## src/rtl/instr_encoder_loader.sv

```systemverilog
// Program loader: encodes mnemonic-level requests into RV32I words and writes them
// to consecutive instruction-memory word addresses starting at BASE_ADDR.
module instr_encoder_loader #(
    parameter int                ADDR_W    = 8,
    parameter logic [ADDR_W-1:0] BASE_ADDR = '0
) (
    input  logic              clk,
    input  logic              rst,
    input  logic              start,
    input  logic              req_valid,
    output logic              req_ready,
    input  logic [3:0]        req_op,
    input  logic [4:0]        req_rd,
    input  logic [4:0]        req_rs1,
    input  logic [4:0]        req_rs2,
    input  logic [31:0]       req_imm,
    input  logic              req_last,
    output logic              mem_we,
    output logic [ADDR_W-1:0] mem_addr,
    output logic [31:0]       mem_wdata,
    output logic              busy,
    output logic              done,
    output logic [ADDR_W:0]   count,
    output logic              err_illegal,
    output logic              err_overflow
);

    typedef enum logic [1:0] {IDLE, LOAD, DONE} state_t;

    typedef enum logic [3:0] {
        OP_ADD, OP_SUB, OP_AND, OP_OR, OP_SLT, OP_ADDI, OP_ORI, OP_SLTI,
        OP_LW, OP_SW, OP_JALR, OP_BEQ, OP_BNE, OP_JAL, OP_LUI, OP_ILL
    } op_t;

    localparam logic [6:0]        OPC_R    = 7'b0110011;
    localparam logic [6:0]        OPC_I    = 7'b0010011;
    localparam logic [6:0]        OPC_LW   = 7'b0000011;
    localparam logic [6:0]        OPC_JALR = 7'b1100111;
    localparam logic [6:0]        OPC_S    = 7'b0100011;
    localparam logic [6:0]        OPC_B    = 7'b1100011;
    localparam logic [6:0]        OPC_J    = 7'b1101111;
    localparam logic [6:0]        OPC_U    = 7'b0110111;
    localparam logic [31:0]       NOP      = 32'h0000_0013;
    localparam logic [ADDR_W-1:0] TOP_ADDR = '1;

    state_t            state, state_nxt;
    logic [ADDR_W-1:0] ptr;
    logic              full;
    logic              accept;
    logic              start_take;
    logic              at_top;
    logic [31:0]       enc;
    logic              illegal;

    assign req_ready  = (state == LOAD) && !full;
    assign accept     = req_valid && req_ready;
    assign start_take = start && (state != LOAD);
    assign at_top     = (ptr == TOP_ADDR);
    assign busy       = (state == LOAD);
    assign done       = (state == DONE);

    // NOTE: every variable gets a default at the top of an always_comb so no path can infer a latch.
    always_comb begin
        enc     = NOP;
        illegal = 1'b0;
        case (op_t'(req_op))
            OP_ADD:  enc = {7'b0000000, req_rs2, req_rs1, 3'b000, req_rd, OPC_R};
            OP_SUB:  enc = {7'b0100000, req_rs2, req_rs1, 3'b000, req_rd, OPC_R};
            OP_AND:  enc = {7'b0000000, req_rs2, req_rs1, 3'b111, req_rd, OPC_R};
            OP_OR:   enc = {7'b0000000, req_rs2, req_rs1, 3'b110, req_rd, OPC_R};
            OP_SLT:  enc = {7'b0000000, req_rs2, req_rs1, 3'b010, req_rd, OPC_R};
            OP_ADDI: enc = {req_imm[11:0], req_rs1, 3'b000, req_rd, OPC_I};
            OP_ORI:  enc = {req_imm[11:0], req_rs1, 3'b110, req_rd, OPC_I};
            OP_SLTI: enc = {req_imm[11:0], req_rs1, 3'b010, req_rd, OPC_I};
            OP_LW:   enc = {req_imm[11:0], req_rs1, 3'b010, req_rd, OPC_LW};
            OP_JALR: enc = {req_imm[11:0], req_rs1, 3'b000, req_rd, OPC_JALR};
            OP_SW:   enc = {req_imm[11:5], req_rs2, req_rs1, 3'b010, req_imm[4:0], OPC_S};
            OP_BEQ:  enc = {req_imm[12], req_imm[10:5], req_rs2, req_rs1, 3'b000,
                            req_imm[4:1], req_imm[11], OPC_B};
            OP_BNE:  enc = {req_imm[12], req_imm[10:5], req_rs2, req_rs1, 3'b001,
                            req_imm[4:1], req_imm[11], OPC_B};
            OP_JAL:  enc = {req_imm[20], req_imm[10:1], req_imm[11], req_imm[19:12],
                            req_rd, OPC_J};
            OP_LUI:  enc = {req_imm[31:12], req_rd, OPC_U};
            default: begin
                enc     = NOP;
                illegal = 1'b1;
            end
        endcase
    end

    always_comb begin
        state_nxt = state;
        case (state)
            IDLE, DONE: if (start) state_nxt = LOAD;
            LOAD:       if (accept && (req_last || at_top)) state_nxt = DONE;
            default:    state_nxt = IDLE;
        endcase
    end

    // NOTE: sequential state uses non-blocking assignments so every register samples pre-edge values.
    always_ff @(posedge clk or posedge rst) begin
        if (rst) state <= IDLE;
        else     state <= state_nxt;
    end

    always_ff @(posedge clk or posedge rst) begin
        if (rst) begin
            ptr          <= BASE_ADDR;
            count        <= '0;
            full         <= 1'b0;
            err_illegal  <= 1'b0;
            err_overflow <= 1'b0;
            mem_we       <= 1'b0;
            mem_addr     <= BASE_ADDR;
            mem_wdata    <= '0;
        end else begin
            mem_we <= accept;
            if (start_take) begin
                ptr          <= BASE_ADDR;
                count        <= '0;
                full         <= 1'b0;
                err_illegal  <= 1'b0;
                err_overflow <= 1'b0;
            end else if (accept) begin
                mem_addr  <= ptr;
                mem_wdata <= enc;
                ptr       <= ptr + ADDR_W'(1);
                count     <= count + (ADDR_W+1)'(1);
                if (illegal) err_illegal <= 1'b1;
                // The top address is the last writable slot; ptr is never used past it.
                if (at_top) begin
                    full <= 1'b1;
                    if (!req_last) err_overflow <= 1'b1;
                end
            end
        end
    end

endmodule

```

## config.mk

```make
export PLATFORM = ihp-sg13g2
export DESIGN_NAME = instr_encoder_loader
export DESIGN_NICKNAME = d
export VERILOG_FILES = /design/src/rtl/instr_encoder_loader.sv
export SDC_FILE = /design/constraint.sdc
export NUM_CORES = 1
export LEC_CHECK = 0
export ABC_CLOCK_PERIOD_IN_PS = 4090
export BUFFER_PORTS_ARGS = -buffer_cell sg13g2_buf_2
export CORE_MARGIN = 35
export CORE_UTILIZATION = 50
export CTS_CLUSTER_SIZE = 7
export DETAILED_ROUTE_END_ITERATION = 10
export PLACE_DENSITY = 0.82
export SLEW_MARGIN = 20
export SYNTH_ARGS = -nofsm -noshare
export SYNTH_HDL_FRONTEND = slang
export SYNTH_SLANG_ARGS = --single-unit
export TNS_END_PERCENT = 20
```

## constraint.sdc

```tcl
create_clock -name clk -period 4.09 [get_ports clk]
set_clock_uncertainty 0.2 [all_clocks]
set_input_delay 0.818 -clock clk [delete_from_list [all_inputs] [get_ports clk]]
set_output_delay 0.818 -clock clk [all_outputs]
set_load 0.005 [all_outputs]
```

==> impl_metrics.xml, run 1 <==
<?xml version="1.0" encoding="UTF-8"?>
<metrics>
  <group name="run_status">
    <metric name="status" unit="">complete, but fails checks</metric>
    <metric name="violations" unit="">fanout limit</metric>
  </group>
  <group name="final_layout">
    <metric name="synth_to_final_area_change" unit="%">25.9</metric>
    <metric name="finish.net_count" unit="">530</metric>
    <metric name="nFillCells" unit="">540</metric>
    <metric name="mostFrequentLayoutCell" unit="">sg13g2_buf_2</metric>
    <metric name="number_of_inserted_diodes" unit="">0</metric>
    <metric name="most-common-layout-cells" unit="">sg13g2_buf_2 (110), sg13g2_dfrbpq_1 (62), sg13g2_nand2_1 (39), sg13g2_o21ai_1 (35), sg13g2_buf_1 (34)</metric>
    <metric name="layout-drive-gt1-share" unit="%">27.8</metric>
    <metric name="instances_no_fill" unit="">474</metric>
  </group>
  <group name="floorplanning">
    <metric name="placement_rows" unit="">27</metric>
    <metric name="tapCellCount" unit="">0</metric>
    <metric name="die_height" unit="um">176</metric>
    <metric name="die_area" unit="um^2">30900</metric>
    <metric name="fp.coreArea" unit="um^2">10800</metric>
    <metric name="num_io_pins" unit="">111</metric>
    <metric name="fp.dieW" unit="um">176</metric>
    <metric name="initial_core_util" unit="%">51.9</metric>
  </group>
  <group name="power">
    <metric name="clock_power_share" unit="%">22.9</metric>
    <metric name="power_switching" unit="uW">452</metric>
    <metric name="power.leakage" unit="uW">0.277</metric>
    <metric name="share_seq_of_total_power" unit="%">55.6</metric>
    <metric name="power.density" unit="nW/um^2">284</metric>
    <metric name="vdd_ir_drop_max" unit="V">0.00359</metric>
    <metric name="intPower" unit="uW">1550</metric>
    <metric name="post-layout-total-power" unit="uW">2000</metric>
    <metric name="share_of_power_burned_in_combinational_logic" unit="%">21.6</metric>
    <metric name="power.share.switching" unit="%">22.6</metric>
  </group>
  <group name="min_path">
    <metric name="holdCritPathClass" unit="">flop to flop</metric>
  </group>
  <group name="place">
    <metric name="dp_hpwl" unit="um">11500</metric>
    <metric name="place.gp.congestion" unit="">0.571</metric>
    <metric name="cell_total_after_placement" unit="">455</metric>
    <metric name="place.port_buffers" unit="">110</metric>
    <metric name="dp_worst_setup_slack" unit="ps">1520</metric>
  </group>
  <group name="global_route">
    <metric name="via_count_of_the_first_global_routing_pass" unit="">2749</metric>
    <metric name="grt_remaining_overflow" unit="">0</metric>
    <metric name="grt_first_pass_wirelength" unit="um">19900</metric>
    <metric name="number_of_antenna_violations_at_the_first_check_in_global_routing" unit="">0</metric>
    <metric name="groute.usage.overall" unit="%">5.90</metric>
    <metric name="maximum_number_of_pins_on_one_net_before_global_route_repair" unit="">17</metric>
  </group>
  <group name="clocking">
    <metric name="cts_root_buffer" unit="">sg13g2_buf_4</metric>
    <metric name="post_cts_resize_count" unit="">0</metric>
    <metric name="h_tree_levels" unit="">4</metric>
    <metric name="max-clock-path-buffers" unit="">2</metric>
    <metric name="clock_tree_from_tritoncts" unit="">done</metric>
    <metric name="cts_made_buffers" unit="">17</metric>
    <metric name="cts_num_sinks" unit="">62</metric>
    <metric name="clkLatencyLatePin" unit="ps">330</metric>
    <metric name="cts_setup_buffers" unit="">0</metric>
    <metric name="postCtsHoldBufs" unit="">0</metric>
    <metric name="clk_pin_slew" unit="ps">30</metric>
  </group>
  <group name="flow_run">
    <metric name="cap_viol_max_count" unit="">0</metric>
  </group>
  <group name="synth">
    <metric name="ys_seq_elements" unit="">62</metric>
    <metric name="post_synthesis_instance_area" unit="um^2">5600</metric>
    <metric name="post_synth_inst_count" unit="">331</metric>
    <metric name="mappedNetlistNets" unit="">387</metric>
    <metric name="avgSynthCellArea" unit="um^2">16.9</metric>
    <metric name="synth_seq_area_share" unit="%">54.3</metric>
    <metric name="ys_types" unit="">26</metric>
    <metric name="synth-warning-count" unit="">1</metric>
  </group>
  <group name="setup_path">
    <metric name="worstPathArrival" unit="ps">2230</metric>
    <metric name="worst_path_largest_cell_delay" unit="ps">190</metric>
    <metric name="crit_slowest_cell" unit="">sg13g2_buf_1</metric>
    <metric name="path_max_fanout" unit="">8</metric>
    <metric name="path_class" unit="">input port to flop</metric>
    <metric name="worst-endpoint-required" unit="ps">4090</metric>
    <metric name="cpMostUsedCell" unit="">sg13g2_buf_1</metric>
    <metric name="worst_setup_path_end_kind" unit="">flop</metric>
    <metric name="critical-path-top-delay-family" unit="">buffers and inverters</metric>
    <metric name="critPathBufInv" unit="">7</metric>
    <metric name="path_cells" unit="">buf_2 -&gt; nand2b_1 -&gt; or2_2 -&gt; buf_1 -&gt; buf_1 -&gt; buf_1 -&gt; buf_1 -&gt; buf_1 -&gt; buf_1 -&gt; nand2_1 -&gt; o21ai_1</metric>
    <metric name="start_kind" unit="">input port</metric>
  </group>
  <group name="sta">
    <metric name="worst_slew_margin_rel" unit="%">85.4</metric>
    <metric name="grt_setup_unrepaired" unit="">false</metric>
    <metric name="period_utilization" unit="%">54.5</metric>
    <metric name="final.setup.tns" unit="ps">0</metric>
    <metric name="fmax" unit="GHz">0.449</metric>
    <metric name="drv_slew" unit="">0</metric>
    <metric name="final-setup-viol-count" unit="">0</metric>
    <metric name="timing.final.hold_violations" unit="">0</metric>
    <metric name="max_fanout_violation_count" unit="">1</metric>
    <metric name="tightestPinTransition" unit="ps">366</metric>
    <metric name="finalWorstSetupSlack" unit="ps">1860</metric>
    <metric name="layout_min_cycle_time" unit="ps">2230</metric>
  </group>
  <group name="detailed_routing">
    <metric name="routedWlPerCell" unit="um">28.8</metric>
    <metric name="drt-pass1-iter-count" unit="">4</metric>
    <metric name="drc" unit="">0</metric>
    <metric name="post_drt_antenna_nets" unit="">0</metric>
    <metric name="wirelength" unit="um">13600</metric>
    <metric name="vias_per_cell" unit="">5.84</metric>
    <metric name="vias" unit="">2768</metric>
    <metric name="detailedRoute.firstIterationViolations" unit="">179</metric>
  </group>
</metrics>
[routing by layer]
| metal | share of wire (%) | up-vias | wire length [um] | global-route usage, % |
|---|---|---|---|---|
| Metal1 | - | 1461 | - | - |
| Metal3 | 46 | 57 | 6310 | 9.56 |
| Metal5 | 0 | - | 0 | 0 |
| Metal4 | 2.5 | 0 | 336 | 0 |
| Metal2 | 51 | 1250 | 7000 | 14.5 |
[worst min-delay path, cell delays in order, from the launching register on]
cell             delay, ps
sg13g2_dfrbpq_1        180
sg13g2_nand2_1          40
sg13g2_o21ai_1          40
[final timing paths]
check	from	endpoint	slack, ps	cells after the start
worst max register to register	full	mem_wdata[25]	2170	10
worst max-delay path	req_valid	mem_wdata[25]	1860	11
worst min register to register	mem_wdata[28]	mem_wdata[28]	80	2
max in group asynchronous	rst	mem_wdata[15]	2380	5
worst min-delay path	mem_wdata[28]	mem_wdata[28]	80	2
min in group asynchronous	rst	mem_we	630	2
[layout make-up]
class                   instances  area (um^2)  area share (%)
inverters                      26          143            2.03
flip-flops and latches         62         3040            43.1
clock inverters                 2         10.9           0.154
multi-input cells             223         2220            31.5
clock buffers                  17          392            5.56
repair buffers                144         1240            17.7
[power groups by stage]
stage	combinational [uW]	clock (uW)	sequential (uW)
after CTS	445	466	1110
after global placement	427	0	1120
after global routing	484	491	1120
after floorplan	220	0	1110
final	432	458	1110
after detailed placement	442	0	1120
[synth_stat cells, drive strengths merged]
library cell / count / area share [%]
o21ai: 35 / 5.7
nand3b: 1 / 0.23
nor2: 23 / 3.0
a22oi: 18 / 3.5
nor2b: 11 / 1.8
buf: 20 / 3.5
nand4: 4 / 0.78
dfrbpq: 62 / 54
mux2: 7 / 2.3
xor2: 11 / 2.9
a21oi: 16 / 2.6
and2: 5 / 0.81
a21o: 5 / 1.1
nor3: 9 / 1.5
nor4: 2 / 0.78
or2: 1 / 0.19
nand2: 39 / 5.1
nand3: 9 / 1.5
inv: 26 / 2.6
a221oi: 10 / 2.6
nand2b: 10 / 1.7
xnor2: 7 / 1.8
[state kept, by name, summed over array words and instances, names as in the netlist]
| signal | flops |
|---|---|
| mem_wdata | 31 |
| mem_addr | 8 |
| mem_we | 1 |
| err_illegal | 1 |
| count | 9 |
| state | 2 |
| err_overflow | 1 |
| full | 1 |
| ptr | 8 |
[logic make-up (layout without fill, tap and decap cells)]
kind of cell	Yosys count	count (layout)	synth area share (%)
buffers and inverters	46	189	6.06
flip-flops	62	62	54.3
XOR/XNOR	18	18	4.67
multiplexers	7	7	2.27
AND/OR/NAND/NOR	114	114	17.2
AO/OA/AOI/OAI	84	84	15.5
[per-stage QoR]
| step | cell area [um^2] | util [%] | hold slack [ps] |
|---|---|---|---|
| after floorplan | 5600 | - | 69.3 |
| after global placement | 6650 | 61.7 | 75.1 |
| after detailed placement | 6650 | 61.7 | 80.0 |
| after CTS | 7050 | 65.4 | 88.2 |
| after global routing | 7050 | 65.4 | 96.6 |
| final | 7050 | 65.4 | 83.7 |
No activity file was read; power rests on OpenSTA's default activity.
==> inputs of run 2 (changes only) <==
Settings changed: ABC_CLOCK_PERIOD_IN_PS 4090 to 2000, CORE_UTILIZATION 50 to 47, PLACE_DENSITY 0.82 to 0.81.
Clock period 4.09 ns to 2 ns, I/O delays scaled along.
==> impl_metrics.xml, run 2 (same netlist as run 1, synthesis figures left out) <==
<?xml version="1.0" encoding="UTF-8"?>
<metrics>
  <group name="run_status">
    <metric name="status" unit="">complete, but fails checks</metric>
    <metric name="violations" unit="">fanout limit</metric>
  </group>
  <group name="detailed_routing">
    <metric name="vias" unit="">2789</metric>
    <metric name="routedWlPerCell" unit="um">29.6</metric>
    <metric name="drc" unit="">0</metric>
    <metric name="wirelength" unit="um">14100</metric>
    <metric name="detailedRoute.firstIterationViolations" unit="">126</metric>
    <metric name="post_drt_antenna_nets" unit="">0</metric>
    <metric name="drt-pass1-iter-count" unit="">4</metric>
    <metric name="vias_per_cell" unit="">5.85</metric>
  </group>
  <group name="clocking">
    <metric name="cts_num_sinks" unit="">62</metric>
    <metric name="postCtsHoldBufs" unit="">0</metric>
    <metric name="clkLatencyLatePin" unit="ps">330</metric>
    <metric name="max-clock-path-buffers" unit="">2</metric>
    <metric name="cts_setup_buffers" unit="">0</metric>
    <metric name="post_cts_resize_count" unit="">0</metric>
    <metric name="clock_tree_from_tritoncts" unit="">done</metric>
    <metric name="clk_pin_slew" unit="ps">30</metric>
    <metric name="cts_made_buffers" unit="">17</metric>
    <metric name="cts_root_buffer" unit="">sg13g2_buf_4</metric>
    <metric name="h_tree_levels" unit="">4</metric>
  </group>
  <group name="sta">
    <metric name="max_fanout_violation_count" unit="">1</metric>
    <metric name="grt_setup_unrepaired" unit="">false</metric>
    <metric name="layout_min_cycle_time" unit="ps">1540</metric>
    <metric name="timing.final.hold_violations" unit="">0</metric>
    <metric name="tightestPinTransition" unit="ps">326</metric>
    <metric name="final.setup.tns" unit="ps">0</metric>
    <metric name="fmax" unit="GHz">0.649</metric>
    <metric name="final-setup-viol-count" unit="">0</metric>
    <metric name="period_utilization" unit="%">77.1</metric>
    <metric name="worst_slew_margin_rel" unit="%">87.0</metric>
    <metric name="drv_slew" unit="">0</metric>
  </group>
  <group name="setup_path">
    <metric name="r2r-end" unit="">ptr[5]</metric>
    <metric name="rr_worst_depth" unit="">6</metric>
    <metric name="path_class" unit="">flop to output port</metric>
    <metric name="worst-endpoint-required" unit="ps">1400</metric>
    <metric name="path_max_fanout" unit="">6</metric>
    <metric name="critical_path.reg2reg.startpoint" unit="">full</metric>
    <metric name="flop2flop_setup_slack" unit="ps">580</metric>
    <metric name="worst_setup_path_end_kind" unit="">output port</metric>
    <metric name="start_kind" unit="">flop</metric>
    <metric name="worstPathArrival" unit="ps">940</metric>
  </group>
  <group name="floorplanning">
    <metric name="initial_core_util" unit="%">48.5</metric>
    <metric name="placement_rows" unit="">28</metric>
    <metric name="num_io_pins" unit="">111</metric>
    <metric name="fp.coreArea" unit="um^2">11500</metric>
    <metric name="tapCellCount" unit="">0</metric>
    <metric name="fp.dieW" unit="um">179</metric>
    <metric name="die_area" unit="um^2">32100</metric>
    <metric name="die_height" unit="um">179</metric>
  </group>
  <group name="final_layout">
    <metric name="number_of_inserted_diodes" unit="">0</metric>
    <metric name="finish.net_count" unit="">533</metric>
    <metric name="most-common-layout-cells" unit="">sg13g2_buf_2 (112), sg13g2_dfrbpq_1 (62), sg13g2_nand2_1 (39), sg13g2_o21ai_1 (35), sg13g2_buf_1 (34)</metric>
    <metric name="layout-drive-gt1-share" unit="%">28.3</metric>
    <metric name="biggestRegsByFlops" unit="">mem_wdata: 31 flops, count: 9 flops</metric>
    <metric name="max_reg_flops" unit="">31</metric>
    <metric name="mostFrequentLayoutCell" unit="">sg13g2_buf_2</metric>
    <metric name="final_util" unit="%">61.4</metric>
    <metric name="synth_to_final_area_change" unit="%">26.5</metric>
    <metric name="regMostFlops" unit="">mem_wdata</metric>
  </group>
  <group name="global_route">
    <metric name="grt_remaining_overflow" unit="">0</metric>
    <metric name="number_of_antenna_violations_at_the_first_check_in_global_routing" unit="">0</metric>
    <metric name="grt_first_pass_wirelength" unit="um">20800</metric>
    <metric name="via_count_of_the_first_global_routing_pass" unit="">2869</metric>
    <metric name="groute.usage.overall" unit="%">6.03</metric>
    <metric name="maximum_number_of_pins_on_one_net_before_global_route_repair" unit="">17</metric>
  </group>
  <group name="min_path">
    <metric name="hold_path.startpoint" unit="">req_rd[0]</metric>
    <metric name="holdCritPathClass" unit="">input port to flop</metric>
    <metric name="hold_depth" unit="">3</metric>
    <metric name="holdPathEnd" unit="">mem_wdata[7]</metric>
  </group>
  <group name="power">
    <metric name="vdd_ir_drop_max" unit="V">0.0128</metric>
    <metric name="power.density" unit="nW/um^2">578</metric>
    <metric name="power.leakage" unit="uW">0.315</metric>
  </group>
  <group name="flow_run">
    <metric name="cap_viol_max_count" unit="">0</metric>
  </group>
  <group name="place">
    <metric name="place.gp.congestion" unit="">0.595</metric>
    <metric name="place.port_buffers" unit="">110</metric>
    <metric name="dp_hpwl" unit="um">12000</metric>
  </group>
</metrics>
==> run 2: cell types whose count changed in the layout (fill, tap and decap cells not counted) <==
| cell | delta |
|---|---|
| sg13g2_buf_4 | +1 |
| sg13g2_buf_2 | +2 |
==> run 2: worst max path at each step <==
stage	from	to	cells after the start
6_report	state[1]	req_ready	4
5_1_grt	state[1]	req_ready	4
4_1_cts	state[1]	req_ready	4
3_5_place_dp	req_valid	mem_wdata[25]	7
3_3_place_gp	req_op[1]	mem_wdata[23]	6
2_1_floorplan	rst	count[0]	1
==> run 2: power breakdown <==
part / switching, uW / internal, uW
clock network: 333 / 604
registers: 122 / 2150
logic: 468 / 416
total: 923 / 3170
==> run 2: worst max-delay path: stages, from the launching register on <==
cell and delay, ps:
sg13g2_dfrbpq_1 180, sg13g2_nand2b_2 130, sg13g2_buf_1 140, sg13g2_nor2_1 70, sg13g2_buf_2 90
==> run 2: through the flow <==
stage / total power, uW / setup slack [ps] / hold WS (ps) / instances / area (um^2)
after floorplan: 2730 / 105 / 69.3 / 331 / 5600
after global placement: 3160 / 388 / 72.3 / 458 / 6680
after detailed placement: 3190 / 363 / 76.5 / 458 / 6680
after CTS: 4140 / 438 / 31.0 / 477 / 7080
after global routing: 4300 / 368 / 31.7 / 477 / 7080
final: 4100 / 459 / 43.9 / 477 / 7080
==> run 2: cell type report <==
type	count	area, um^2
Sequential cell	62	3040
Fill cell	633	4450
Inverter	26	143
Clock buffer	17	392
Timing Repair Buffer	147	1280
Multi-Input combinational cell	223	2220
Clock inverter	2	10.9
==> run 2: per-layer routing <==
| layer | part of all wire, % | routed length, um | vias up | GRT usage [%] |
|---|---|---|---|---|
| Metal1 | - | - | 1475 | - |
| Metal5 | 0 | 0 | - | 0 |
| Metal3 | 49 | 6880 | 54 | 10.2 |
| Metal2 | 50 | 7050 | 1260 | 14.4 |
| Metal4 | 1.3 | 182 | 0 | 0 |
